$ cat src/rtl/pattern_gen_lfsr.sv
// pattern_gen_lfsr: in-game symbol pattern generator.
// A free-running 20-bit Galois LFSR (x^20+x^17+1), optionally perturbed by a
// free-running entropy counter on keypad presses, supplies one symbol per clock
// while a pattern of the requested length is written into an internal buffer.
//
// Handshake: start is honoured only while busy=0 (IDLE). The accepting edge
// raises busy; len edges later the last symbol is written, busy falls and done
// pulses for one cycle. A start seen while done is high is accepted, because
// the FSM is already back in IDLE. Starts while busy are dropped, not queued.
module pattern_gen_lfsr #(
    parameter int          SYM_W   = 3,
    parameter int          MAX_LEN = 16,
    parameter int          LEN_W   = 5,
    parameter int          IDX_W   = 4,
    parameter logic [19:0] SEED    = 20'hACE1
) (
    input  logic                     clk_1,
    input  logic                     rst,
    input  logic                     seed_capture,
    input  logic                     start,
    input  logic [LEN_W-1:0]         len_req,
    input  logic                     no_repeat,
    output logic                     busy,
    output logic                     done,
    output logic                     pattern_valid,
    output logic [LEN_W-1:0]         pattern_len,
    input  logic [IDX_W-1:0]         rd_idx,
    output logic [SYM_W-1:0]         rd_sym,
    output logic [MAX_LEN*SYM_W-1:0] pattern_flat,
    output logic                     state_dbg,
    output logic [19:0]              lfsr_dbg
);

    typedef enum logic {
        S_IDLE = 1'b0,
        S_GEN  = 1'b1
    } state_t;

    // Right-shifting Galois form: feedback lands on bit 19 (x^20) and bit 16 (x^17).
    localparam logic [19:0] TAPS = 20'h90000;

    state_t           state_q;
    logic [19:0]      lfsr_q;
    logic [19:0]      ent_cnt_q;
    logic [LEN_W-1:0] idx_q;
    logic             nr_q;
    logic [SYM_W-1:0] sym_buf [0:MAX_LEN-1];

    logic [19:0]      lfsr_stepped;
    logic [19:0]      lfsr_mixed;
    logic [19:0]      lfsr_next;
    logic [LEN_W-1:0] len_clamped;
    logic [IDX_W-1:0] wr_idx;
    logic [IDX_W-1:0] prev_idx;
    logic [SYM_W-1:0] cur_sym;
    logic [SYM_W-1:0] write_sym;

    // Next LFSR value: one Galois step, optional entropy mix, never zero.
    always_comb begin
        lfsr_stepped = {1'b0, lfsr_q[19:1]} ^ (lfsr_q[0] ? TAPS : 20'h0);
        lfsr_mixed   = seed_capture ? (lfsr_stepped ^ ent_cnt_q) : lfsr_stepped;
        lfsr_next    = (lfsr_mixed == 20'h0) ? 20'h1 : lfsr_mixed;
    end

    // Requested length clamped into 1..MAX_LEN.
    always_comb begin
        len_clamped = len_req;
        if (len_req == '0) begin
            len_clamped = LEN_W'(1);
        end else if (32'(len_req) > MAX_LEN) begin
            len_clamped = LEN_W'(MAX_LEN);
        end
    end

    // Symbol to write this cycle, bumped by one if it would repeat its neighbour.
    always_comb begin
        wr_idx    = idx_q[IDX_W-1:0];
        prev_idx  = wr_idx - IDX_W'(1);
        cur_sym   = lfsr_q[SYM_W-1:0];
        write_sym = cur_sym;
        if (nr_q && (idx_q != '0) && (cur_sym == sym_buf[prev_idx])) begin
            write_sym = cur_sym + SYM_W'(1);
        end
    end

    // Entropy sources run every cycle regardless of FSM state.
    always_ff @(posedge clk_1) begin
        if (rst) begin
            lfsr_q    <= SEED;
            ent_cnt_q <= 20'h0;
        end else begin
            lfsr_q    <= lfsr_next;
            ent_cnt_q <= ent_cnt_q + 20'h1;
        end
    end

    // Generation FSM with registered status outputs and the symbol buffer.
    always_ff @(posedge clk_1) begin
        if (rst) begin
            state_q       <= S_IDLE;
            busy          <= 1'b0;
            done          <= 1'b0;
            pattern_valid <= 1'b0;
            pattern_len   <= '0;
            idx_q         <= '0;
            nr_q          <= 1'b0;
            for (int i = 0; i < MAX_LEN; i++) begin
                sym_buf[i] <= '0;
            end
        end else begin
            done <= 1'b0;
            case (state_q)
                S_IDLE: begin
                    if (start) begin
                        pattern_len   <= len_clamped;
                        idx_q         <= '0;
                        busy          <= 1'b1;
                        pattern_valid <= 1'b0;
                        nr_q          <= no_repeat;
                        for (int i = 0; i < MAX_LEN; i++) begin
                            sym_buf[i] <= '0;
                        end
                        state_q <= S_GEN;
                    end
                end
                S_GEN: begin
                    sym_buf[wr_idx] <= write_sym;
                    idx_q           <= idx_q + LEN_W'(1);
                    if (idx_q == pattern_len - LEN_W'(1)) begin
                        busy          <= 1'b0;
                        done          <= 1'b1;
                        pattern_valid <= 1'b1;
                        state_q       <= S_IDLE;
                    end
                end
                default: state_q <= S_IDLE;
            endcase
        end
    end

    // Indexed read: anything outside the buffer or the current pattern reads 0.
    always_comb begin
        rd_sym = '0;
        if ((32'(rd_idx) < MAX_LEN) && (32'(rd_idx) < 32'(pattern_len))) begin
            rd_sym = sym_buf[rd_idx];
        end
    end

    // Flat view of the whole buffer, entry i at bits [i*SYM_W +: SYM_W].
    always_comb begin
        pattern_flat = '0;
        for (int i = 0; i < MAX_LEN; i++) begin
            pattern_flat[i*SYM_W +: SYM_W] = sym_buf[i];
        end
    end

    assign state_dbg = state_q;
    assign lfsr_dbg  = lfsr_q;

endmodule

$ cat config.mk
export PLATFORM = asap7
export DESIGN_NAME = pattern_gen_lfsr
export DESIGN_NICKNAME = d
export VERILOG_FILES = /design/src/rtl/pattern_gen_lfsr.sv
export SDC_FILE = /design/constraint.sdc
export NUM_CORES = 1
export LEC_CHECK = 0
export BUFFER_PORTS_ARGS = -buffer_cell BUFx2_ASAP7_75t_R
export CORE_ASPECT_RATIO = 0.7
export CORE_MARGIN = 0.75
export CORE_UTILIZATION = 35
export CORNER = WC
export CTS_CLUSTER_SIZE = 16
export DETAILED_ROUTE_END_ITERATION = 7
export SLEW_MARGIN = 40
export SYNTH_ARGS = -nofsm -noshare
export SYNTH_HDL_FRONTEND = slang
export SYNTH_SLANG_ARGS = --single-unit
$ cat constraint.sdc
# times in ps, capacitances in fF
create_clock -name clk_1 -period 834 [get_ports clk_1]
set_input_delay 166.8 -clock clk_1 [delete_from_list [all_inputs] [get_ports clk_1]]
set_output_delay 166.8 -clock clk_1 [all_outputs]
set_load 2 [all_outputs]
==> results of run 1 <==
## metrics by stage
stage	hold slack, ps	total power, mW	cells	utilization [%]	worst slack, ps
after floorplan	95.23	0.1586	800	-	174.6
after global placement	98.12	0.1661	929	37.73	144.2
after detailed placement	99.18	0.1667	932	37.90	139.3
after CTS	86.00	0.2451	948	38.80	126.9
after global routing	81.77	0.2515	954	39.00	123.9
final	91.03	0.2446	954	39.00	135.8
## cells in the mapped netlist
| master | number |
|---|---|
| NAND2x1 | 75 |
| BUFx2 | 78 |
| AOI211x1 | 4 |
| OAI21x1 | 16 |
| XNOR2x2 | 15 |
| OR3x1 | 55 |
| AO21x1 | 46 |
| AO221x1 | 1 |
| INVx1 | 100 |
| AO22x1 | 2 |
| AND5x1 | 2 |
| NOR2x1 | 16 |
| AND2x2 | 23 |
| AOI21x1 | 4 |
| OR2x2 | 8 |
| OR4x1 | 25 |
| NAND3x1 | 2 |
| NOR3x1 | 1 |
| AO32x1 | 29 |
| BUFx3 | 1 |
| OA211x2 | 50 |
| XOR2x2 | 13 |
| AND4x1 | 11 |
| MAJx2 | 3 |
| AO31x2 | 15 |
| OR5x1 | 2 |
| OA21x2 | 24 |
| XNOR2x1 | 1 |
| DFFHQNx1 | 103 |
| AND3x1 | 75 |
## path summary, 6_finish.rpt
kind | cells after the start | end | from | slack, ps
setup / recovery | 7 | rd_sym[2] | rd_idx[2] | 136
hold / removal | 2 | pattern_len[1]$_SDFFE_PP0P_ | len_req[1] | 91
setup reg to reg | 8 | ent_cnt_q[19]$_SDFF_PP0_ | ent_cnt_q[3]$_SDFF_PP0_ | 137
hold reg to reg | 2 | pattern_valid$_SDFFE_PP0P_ | pattern_valid$_SDFFE_PP0P_ | 99
## flip-flops by register name (all words and copies together) (netlist names)
name           cells
sym_buf           48
ent_cnt_q         20
lfsr_dbg          20
idx_q              5
pattern_len        5
busy               1
done               1
nr_q               1
pattern_valid      1
state_dbg          1
## layer usage
layer	track usage, %	wire, µm
M7	0	0
M6	0	0
M5	1.995	66
M4	3.425	318
M3	14.46	963
M2	24.09	1073
## power by group
| part | switching (mW) | total (mW) | internal [mW] |
|---|---|---|---|
| combinational | 0.0226 | 0.0418 | 0.0181 |
| sequential | 0.00335 | 0.121 | 0.117 |
| clock | 0.0411 | 0.0821 | 0.0409 |
| total | 0.0671 | 0.245 | 0.176 |
## cell families after synthesis
logic type / count (synthesis) / synth area share (%)
DFF: 103 / 31.77
adders and majority gates: 3 / 0.4164
xor gates and xnor gates: 29 / 4.935
AOI/OAI and AO/OA: 191 / 23.94
buffers and inverters: 179 / 10.73
and+or+nand+nor: 295 / 28.21
## worst register-to-register path, stage delays in order (launching register included)
cell      delay (ps)
DFFHQNx1         126
OR5x1            104
OR3x1             71
OR4x1             89
OR4x1             82
OR4x1             80
OR4x1             75
XNOR2x1           21
AND2x2            31
## final cells by class
| type | instances | area, µm² |
|---|---|---|
| Fill cell | 1314 | 161.4 |
| Multi-Input combinational cell | 518 | 54.35 |
| Sequential cell | 103 | 30.05 |
| Timing Repair Buffer | 117 | 9.113 |
| Inverter | 100 | 4.374 |
| Tap cell | 100 | 2.916 |
| Clock buffer | 13 | 2.070 |
| Clock inverter | 3 | 0.3208 |
==> metrics, run 1 <==
status=finished, final reports clean; post-synthesis register bit count=a little over 100; leakage power=1368 nW; Slew headroom=between 40% and 50%; Unique masters post-synth=30; maxcap violations=0; top post-synthesis cells by area=DFFHQNx1 (32%), AND3x1 (6.9%), NAND2x1 (6.9%); Chip Height=approximately 15 µm; FP Rows=50; drt first pass iters=4; die width=21.14 µm; cts hold-fix bufs=0; grt total ovfl=0; nets@finish=863; Hold Path Class=in2reg; Initial Util=between 30% and 40%; Syn Inst Count=800; Max Freq=1432 MHz; yosys warns=1; Mapped Nets=814; vias in the first global route=roughly 6400; critical path cell sequence=BUFx2 > INVx1 > OA211x2 > OR3x1 > AND3x1 > OA21x2 > BUFx2; DRT iter0 DRCs=263; via count=7642; critical path peak fanout=14; Critical-path top delay cell=OA211x2; Post-DP HPWL=1.835 mm; Synth area leader=DFFHQNx1; ant diodes=0; post-CTS setup buffer count=0; Crit path max-delay family=buffers and inverters; Buffers & Inverters on Critical Path=3; Critical Path Most Common Cell=BUFx2; PortBufs=between 90 and 100; Seq/Total Area, Yosys=a little under a third; antenna viol nets, final=0; routed vias/inst=8.010; Clock transition at path regs=49 ps; TritonCTS Buffers=9; VDD IR-drop max=1.072 mV; Final setup viols=0; Yosys top cell area share=31.77%; CTS sink cnt=103; most frequent cells in the layout=DFFHQNx1 (102), BUFx2 (102), INVx1 (100), NAND2x1 (75), AND3x1 (75); layout cell share with drive strength beyond 1=33.37%; CTS H-tree depth=3; type of origin of the critical path=input pin; critical path required time=667 ps; CTS resizes=0; final instance area=103.2 µm²; core box area=264.6 µm²; Area after DPL=100.3 µm²; io pins=94; Worst Tran Pin Value=162.2 ps; clk_skew=around 9.1 ps; DR WL/cell=between 2 and 3 µm; Largest stage delay, worst path=~83 ps; cell area after synthesis=around 95 µm²; first-pass GRT wire length=3.564 mm; Crit Path Class=in2out; CTS Buffer Depth=2; max-slew violations=0; CTS tree=done; Hold Violations, Final=0; GPL Wtd Cong=0.6176; Final Cycle Share=between 80% and 90%; RSZ-0062 raised after global routing=no; WP data arrival=between 500 and 600 ps; Routed WL=2.420 mm; Power Density=2370 mW/mm²; overall global routing resource usage=8.960%; pin count of the biggest net entering global routing=48; crit path capture type=output port; Root Driver=BUFx4; DRC=0; Post-Route Setup TNS=0 ps; Die ar.=roughly 320 µm²; worst-skew pair later-pin latency=102 ps; Tmin final=698.2 ps; area grow syn2layout=9.160%; Avg Inst Size Synth=0.1182 µm²
No activity file was read; power rests on OpenSTA's default activity.
==> run 2: changes to the inputs <==
--- a/config.mk
+++ b/config.mk
@@ -5,6 +5,7 @@
 export SDC_FILE = /design/constraint.sdc
 export NUM_CORES = 1
 export LEC_CHECK = 0
+export ABC_AREA = 1
 export BUFFER_PORTS_ARGS = -buffer_cell BUFx2_ASAP7_75t_R
 export CORE_ASPECT_RATIO = 0.7
 export CORE_MARGIN = 0.75
==> constraint.sdc (replaced) <==
# times in ps, capacitances in fF
create_clock -name clk_1 -period 664 [get_ports clk_1]
set_input_delay 132.8 -clock clk_1 [delete_from_list [all_inputs] [get_ports clk_1]]
set_output_delay 132.8 -clock clk_1 [all_outputs]
set_load 2 [all_outputs]
==> run 2 against run 1 <==
Hold slack worse by 34 ps. Synthesized cell count is 8.0% higher. Combinational power is 43% higher. Global-route usage is 0.13 points lower. Critical path depth is 5 higher. Sequential cell count stayed put. Sequential share of layout area is 2.7 points lower. Critical endpoint is now sym_buf[7][2]$_SDFFCE_PN0P_.
==> metrics, run 2 <==
switching share of power=30.21% (+2.8 points); DR WL/cell=2.406 µm (-5.2%); Int Power=0.2161 mW (+23%); post-synthesis register bit count=103 (unchanged); DRC=0 (unchanged); pre-CTS setup slack=11.76 ps (-127.6 ps); Critical Path Most Common Cell=OAI21x1; VDD IR-drop max=1.098 mV (+2.4%); Slew headroom=48.17% (-1.1 points); M4 WL=236 µm (-26%); ant diodes=0 (unchanged); most frequent cells in the layout=INVx1 (127), BUFx2 (116), DFFHQNx1 (101), OAI21x1 (77), NAND2x1 (71); Synth area leader=DFFHQNx1; RR Endpoint=sym_buf[7][2]$_SDFFCE_PN0P_; Root Driver=BUFx4; DRT iter0 DRCs=150 (-43%); Seq/Total Area, Yosys=29.14% (-2.6 points); Yosys top cell area share=29.14% (-2.6 points); max-slew violations=0 (unchanged); routed vias/inst=7.367 (-8.0%); clk_skew=9.547 ps (+0.4034 ps); layout cell share with drive strength beyond 1=27.11% (-6.3 points); cts hold-fix bufs=0 (unchanged); CTS tree=done; critical path peak fanout=16 (+2); GPL Wtd Cong=0.5918 (-4.2%); drt first pass iters=3 (-1); status=finished, final reports clean; Reg2Reg Depth=12 (+4); Post-Route Setup TNS=0 ps (unchanged); M3 routed WL=1.045 mm (+8.5%); maxcap violations=0 (unchanged); Area after DPL=109.9 µm² (+9.6%); Most used DFF post-synth=DFFHQNx1; most instantiated library cell after synthesis=INVx1; first-pass GRT wire length=3.772 mm (+5.8%); clock share of power=32.5% (-1.1 points); CTS sink cnt=103 (unchanged); Power Density=2744 mW/mm² (+16%); Worst Tran Pin Value=165.8 ps (+3.629 ps); asr flop ratio synth=0% (unchanged); Unique masters post-synth=36 (+20%); yosys warns=1 (unchanged); vias in the first global route=6647 (+4.3%); Hold Path Class=in2reg; sequential fraction of design power=48.3% (-1.0 points); grt total ovfl=0 (unchanged); Buffers & Inverters on Critical Path=3 (unchanged); FP Rows=52 (+4.0%); commonest non-fill, non-tap cell in the layout=INVx1; RSZ-0062 raised after global routing=no; worst-skew pair later-pin latency=105 ps (+3 ps); Chip Height=15.86 µm (+4.0%); final instance area=113.6 µm² (+10%); Clock transition at path regs=50 ps (about the same); area grow syn2layout=10.20%; Final setup viols=0 (unchanged); critical path cell sequence=BUFx5 > NAND2x1 > BUFx2 > OAI22x1 > OAI21x1 > AOI21x1 > OAI21x1 > AOI22x1 > AOI21x1 > BUFx3 > OAI21x1 > NAND2x2; io pins=94 (unchanged); pin count of the biggest net entering global routing=26 (-46%); top post-synthesis cells by area=DFFHQNx1 (29%), OAI21x1 (8.7%), NAND2x1 (6.0%); Max Freq=1559 MHz; via count=7750 (+1.4%); Avg Inst Size Synth=0.1193 µm² (+0.96%); worst setup path startpoint=idx_q[0]$_SDFFE_PP0P_; PortBufs=93 (unchanged); Routed WL=2.531 mm (+4.6%); Critical-path top delay cell=DFFHQNx2; leakage power=1457 nW (+6.5%); nets@finish=957 (+11%); Die ar.=349.1 µm² (+8.3%); WP data arrival=722 ps (+191 ps); Crit path max-delay family=compound AO/OA/AOI/OAI gates; Largest stage delay, worst path=128 ps (+45 ps); Crit Path Class=reg2reg; Post-DP HPWL=1.965 mm (+7.1%); Util after Layout=39.53% (+0.54 points); overall global routing resource usage=8.829% (-0.13 points); antenna viol nets, final=0 (unchanged); TritonCTS Buffers=9 (unchanged); FF-to-FF setup slack=22 ps (-115 ps); Final WS setup=22.42 ps (-113.4 ps); DRT M2 WL=1.187 mm (+11%); Critical Path Stages=12 (+5); crit path capture type=flip-flop; Hold Violations, Final=0 (unchanged); core box area=287.3 µm² (+8.6%); CTS H-tree depth=3 (unchanged); critical path capture point=sym_buf[7][2]$_SDFFCE_PN0P_; Final Cycle Share=between 90% and 100%; Initial Util=35.87% (+0.15 points); Switch Pwr=0.09416 mW (+40%); type of origin of the critical path=flip-flop; r2r startpoint=idx_q[0]$_SDFFE_PP0P_; Mapped Nets=878 (+7.9%); combinational group share of total power=19.1% (+2.0 points); critical path required time=744 ps (+77 ps); Tmin final=641.6 ps; CTS Buffer Depth=2 (unchanged); Syn Inst Count=864 (+8.0%); max FFs per register=48 (unchanged); most flop-heavy register=sym_buf; Post-synth top cells=INVx1 (128), DFFHQNx1 (103), OAI21x1 (77); cell area after synthesis=103.1 µm² (+9.0%); die width=22.01 µm (+4.1%)
[run 2: cell types whose count changed after synthesis, moves of 28 or more]
| cell | change |
|---|---|
| OA211x2 | -45 |
| BUFx2 | -32 |
| NAND2x2 | +32 |
| OAI21x1 | +61 |
| AND3x1 | -35 |
| NOR2x1 | +53 |
| INVx1 | +28 |
[run 2: final cells by class]
class	instances	area (µm²)
fillers	1469	173.8
inverters	132	5.890
flip-flops and latches	103	30.06
well taps	104	3.033
multi-input cells	565	61.57
clock inverters	5	0.9185
repair buffers	132	10.32
clock buffers	11	1.793
[run 2: how the worst min path moves through the flow]
stage / start / endpoint / slack (ps) / cells after the start
detailed placement: ent_cnt_q[6]$_SDFF_PP0_ / ent_cnt_q[6]$_SDFF_PP0_ / 96 / 2
finish: rst / done$_SDFF_PP0_ / 57 / 2
global route: len_req[1] / pattern_len[1]$_SDFFE_PP0P_ / 51 / 2
global placement: ent_cnt_q[10]$_SDFF_PP0_ / ent_cnt_q[10]$_SDFF_PP0_ / 95 / 1
CTS: rst / done$_SDFF_PP0_ / 55 / 2
floorplan: ent_cnt_q[6]$_SDFF_PP0_ / ent_cnt_q[6]$_SDFF_PP0_ / 93 / 2
[run 2: what timing repair did]
item,4_1_cts,5_1_grt
gates resized for setup,0,2
endpoints found under the setup margin,0,51
setup buffers,0,8
[run 2: power groups by stage]
| stage | Clock (mW) | Combinational (mW) | Sequential [mW] |
|---|---|---|---|
| floorplan | 0 | 0.0503 | 0.156 |
| global placement | 0 | 0.0587 | 0.157 |
| detailed placement | 0 | 0.0586 | 0.157 |
| CTS | 0.103 | 0.0588 | 0.151 |
| global route | 0.108 | 0.0622 | 0.151 |
| finish | 0.101 | 0.0596 | 0.151 |
[run 2: cell families after synthesis]
kind of cell             share of synthesized area (%)
AND/OR/NAND/NOR                                  30.64
AO/OA/AOI/OAI                                    24.17
buffers and inverters                            11.13
flip-flops                                       29.14
XOR/XNOR                                         4.668
adder cells (fa/ha/maj)                         0.2546
[run 2: metrics by stage]
stage / cells / hold slack, ps / power [mW]
floorplan: 864 / 92.76 / 0.2060
global placement: 1028 / 94.56 / 0.2157
detailed placement: 1028 / 95.81 / 0.2157
CTS: 1044 / 54.71 / 0.3131
global route: 1052 / 51.06 / 0.3211
finish: 1052 / 57.48 / 0.3117
[run 2: routing by layer]
metal  global-route usage, %  vias to the layer above  share of wire, %
M1                         -                     2960                 -
M2                     23.92                     4235                47
M3                     14.80                      472                41
M4                     2.896                       83               9.3
M5                     1.741                        0               2.4
M6                         0                        0                 0
M7                         0                        -                 0
==> run 3: changes to the inputs <==
==> constraint.sdc (replaced) <==
# times in ps, capacitances in fF
create_clock -name clk_1 -period 664 [get_ports clk_1]
set_input_delay 132.8 -clock clk_1 [delete_from_list [all_inputs] [get_ports clk_1]]
set_output_delay 132.8 -clock clk_1 [all_outputs]
set_load 10 [all_outputs]
==> run 3 against run 2 <==
Die area unchanged. Sequential share of layout area increased by 0.095 points. Global-route usage is 0.16 points higher. Fmax fell by 1.2%. Hold slack gained 2.0 ps. Critical path type unchanged. Register-to-register slack got worse by 8 ps. Cell area down 0.36%.
==> metrics, run 3 (same netlist as run 2, synthesis figures left out) <==
nets@finish=953 (-0.42%); Fill cells=1466 (-0.20%); overall global routing resource usage=8.990% (+0.16 points); maxcap violations=0 (unchanged); CTS Buffer Depth=2 (unchanged); PortBufs=93 (unchanged); Crit Path Class=reg2reg; Post-Route Setup TNS=0 ps (unchanged); layout cell share with drive strength beyond 1=26.91% (-0.20 points); Fin Hold WS=59.46 ps (+1.984 ps); area of the multi-input gates=61.57 µm² (unchanged); cts hold-fix bufs=0 (unchanged); die width=22.01 µm (unchanged); Final setup viols=0 (unchanged); io pins=94 (unchanged); CTS tree=done; RSZ-0062 raised after global routing=no; max FFs per register=48 (unchanged); Reg area=30.06 µm² (unchanged); critical path required time=747 ps (+3 ps); Power Density=2858 mW/mm² (+4.1%); clk_skew=10.36 ps (+0.8146 ps); most flop-heavy register=sym_buf; Clock transition at path regs=51 ps (+2 ps); pin count of the biggest net entering global routing=31 (+19%); Die ar.=349.1 µm² (unchanged); GPL Wtd Cong=0.5991 (+1.2%); CTS H-tree depth=3 (unchanged); DRT iter0 DRCs=139 (-7.3%); worst-skew pair later-pin latency=105 ps (about the same); status=finished, final reports clean; vias in the first global route=6688 (+0.62%); drt first pass iters=3 (unchanged); most frequent cells in the layout=INVx1 (126), BUFx2 (116), DFFHQNx1 (101), OAI21x1 (77), NAND2x1 (71); DRC=0 (unchanged); WP data arrival=732 ps (+10 ps); DR WL/cell=2.466 µm (+2.5%); Initial Util=35.87% (unchanged); area grow syn2layout=9.802%; commonest non-fill, non-tap cell in the layout=INVx1; Post-DP HPWL=2.001 mm (+1.8%); antenna viol nets, final=0 (unchanged); Worst Tran Pin Value=168.4 ps (+2.526 ps); first-pass GRT wire length=3.828 mm (+1.5%); Hold Path Class=in2reg; type of origin of the critical path=flip-flop; TritonCTS Buffers=9 (unchanged); Critical-path top delay cell=DFFHQNx2; core box area=287.3 µm² (unchanged); max-slew violations=0 (unchanged); Largest stage delay, worst path=119 ps (-8 ps); Hold Violations, Final=0 (unchanged); routed vias/inst=7.373 (about the same); Routed WL=2.584 mm (+2.1%); Max Freq=1540 MHz (-1.2%); leakage power=1442 nW (-1.0%); ant diodes=0 (unchanged); Slew headroom=47.38% (-0.79 points); CTS sink cnt=103 (unchanged); Root Driver=BUFx4; Critical Path Most Common Cell=BUFx2; critical path peak fanout=10 (-6); Tmin final=649.2 ps (+7.663 ps); Chip Height=15.86 µm (unchanged); critical path cell sequence=BUFx2 > NOR2x1 > BUFx2 > AOI22x1 > AOI21x1 > OAI21x1 > NAND3x1 > AOI22x1 > AOI21x1 > BUFx2 > OAI21x1 > NAND2x2; VDD IR-drop max=1.456 mV (+33%); grt total ovfl=0 (unchanged); via count=7727 (-0.30%); crit path capture type=flip-flop; FP Rows=52 (unchanged); Final Cycle Share=97.78% (+1.2 points)
run 3: cell types whose count changed in the layout (fill, tap and decap cells not counted):
| cell | before | now |
|---|---|---|
| INVx3 | 3 | 1 |
| CKINVDCx5p33 | 1 | 0 |
| INVx1 | 127 | 126 |
| BUFx5 | 2 | 1 |
| CKINVDCx6p67 | 1 | 2 |
| INVx5 | 1 | 2 |
| BUFx6f | 7 | 5 |
| INVx2 | 3 | 4 |
run 3: final cells by class:
cell class,instances,share of cell area [%]
multi-input cells,565,54.40
flip-flops and latches,103,26.56
repair buffers,128,8.695
inverters,132,5.217
well taps,104,2.679
clock buffers,12,1.649
clock inverters,4,0.7987
run 3: path summary, 6_finish.rpt:
kind / cells after the start / startpoint / to / slack, ps
worst max-delay path: 12 / idx_q[0]$_SDFFE_PP0P_ / sym_buf[15][1]$_SDFFCE_PN0P_ / 15
worst min-delay path: 2 / len_req[1] / pattern_len[1]$_SDFFE_PP0P_ / 59
worst max register to register: 12 / idx_q[0]$_SDFFE_PP0P_ / sym_buf[15][1]$_SDFFCE_PN0P_ / 15
worst min register to register: 1 / ent_cnt_q[10]$_SDFF_PP0_ / ent_cnt_q[10]$_SDFF_PP0_ / 95
run 3: per-layer routing:
layer | routed length (µm) | GRT usage [%] | vias up
M7 | 0 | 0 | -
M6 | 0 | 0 | 0
M5 | 59 | 1.682 | 0
M4 | 236 | 2.885 | 72
M3 | 1067 | 14.93 | 475
M2 | 1221 | 24.64 | 4228
M1 | - | - | 2952
run 3: critical path: cells and delay by family (launching register included):
kind / cells / cell delay, ps
and+or+nand+nor: 3 / 123
DFF: 1 / 119
AOI/OAI and AO/OA: 6 / 169
buffers and inverters: 3 / 202
run 3: repair_timing:
item / CTS / global route
endpoints found under the setup margin: 3 / 19
resized for setup: 0 / 4
setup buffers: 1 / 2
run 3: through the flow:
stage / power, mW / cells / utilization, % / cell area (µm²) / worst slack (ps)
floorplan: 0.2160 / 864 / - / 103.1 / 48.53
global placement: 0.2254 / 1029 / 38.30 / 110.1 / 22.74
detailed placement: 0.2255 / 1029 / 38.30 / 110.1 / 14.74
CTS: 0.3252 / 1046 / 39.29 / 112.9 / 0.3262
global route: 0.3325 / 1048 / 39.39 / 113.2 / 0.9283
finish: 0.3234 / 1048 / 39.39 / 113.2 / 14.76
run 3: report_power, final:
part	leakage, nW	total [mW]	internal, mW	switching, mW
registers	273	0.151	0.147	0.00313
logic	1130	0.0691	0.0217	0.0462
clock network	43.9	0.104	0.0480	0.0555
total	1440	0.323	0.217	0.105
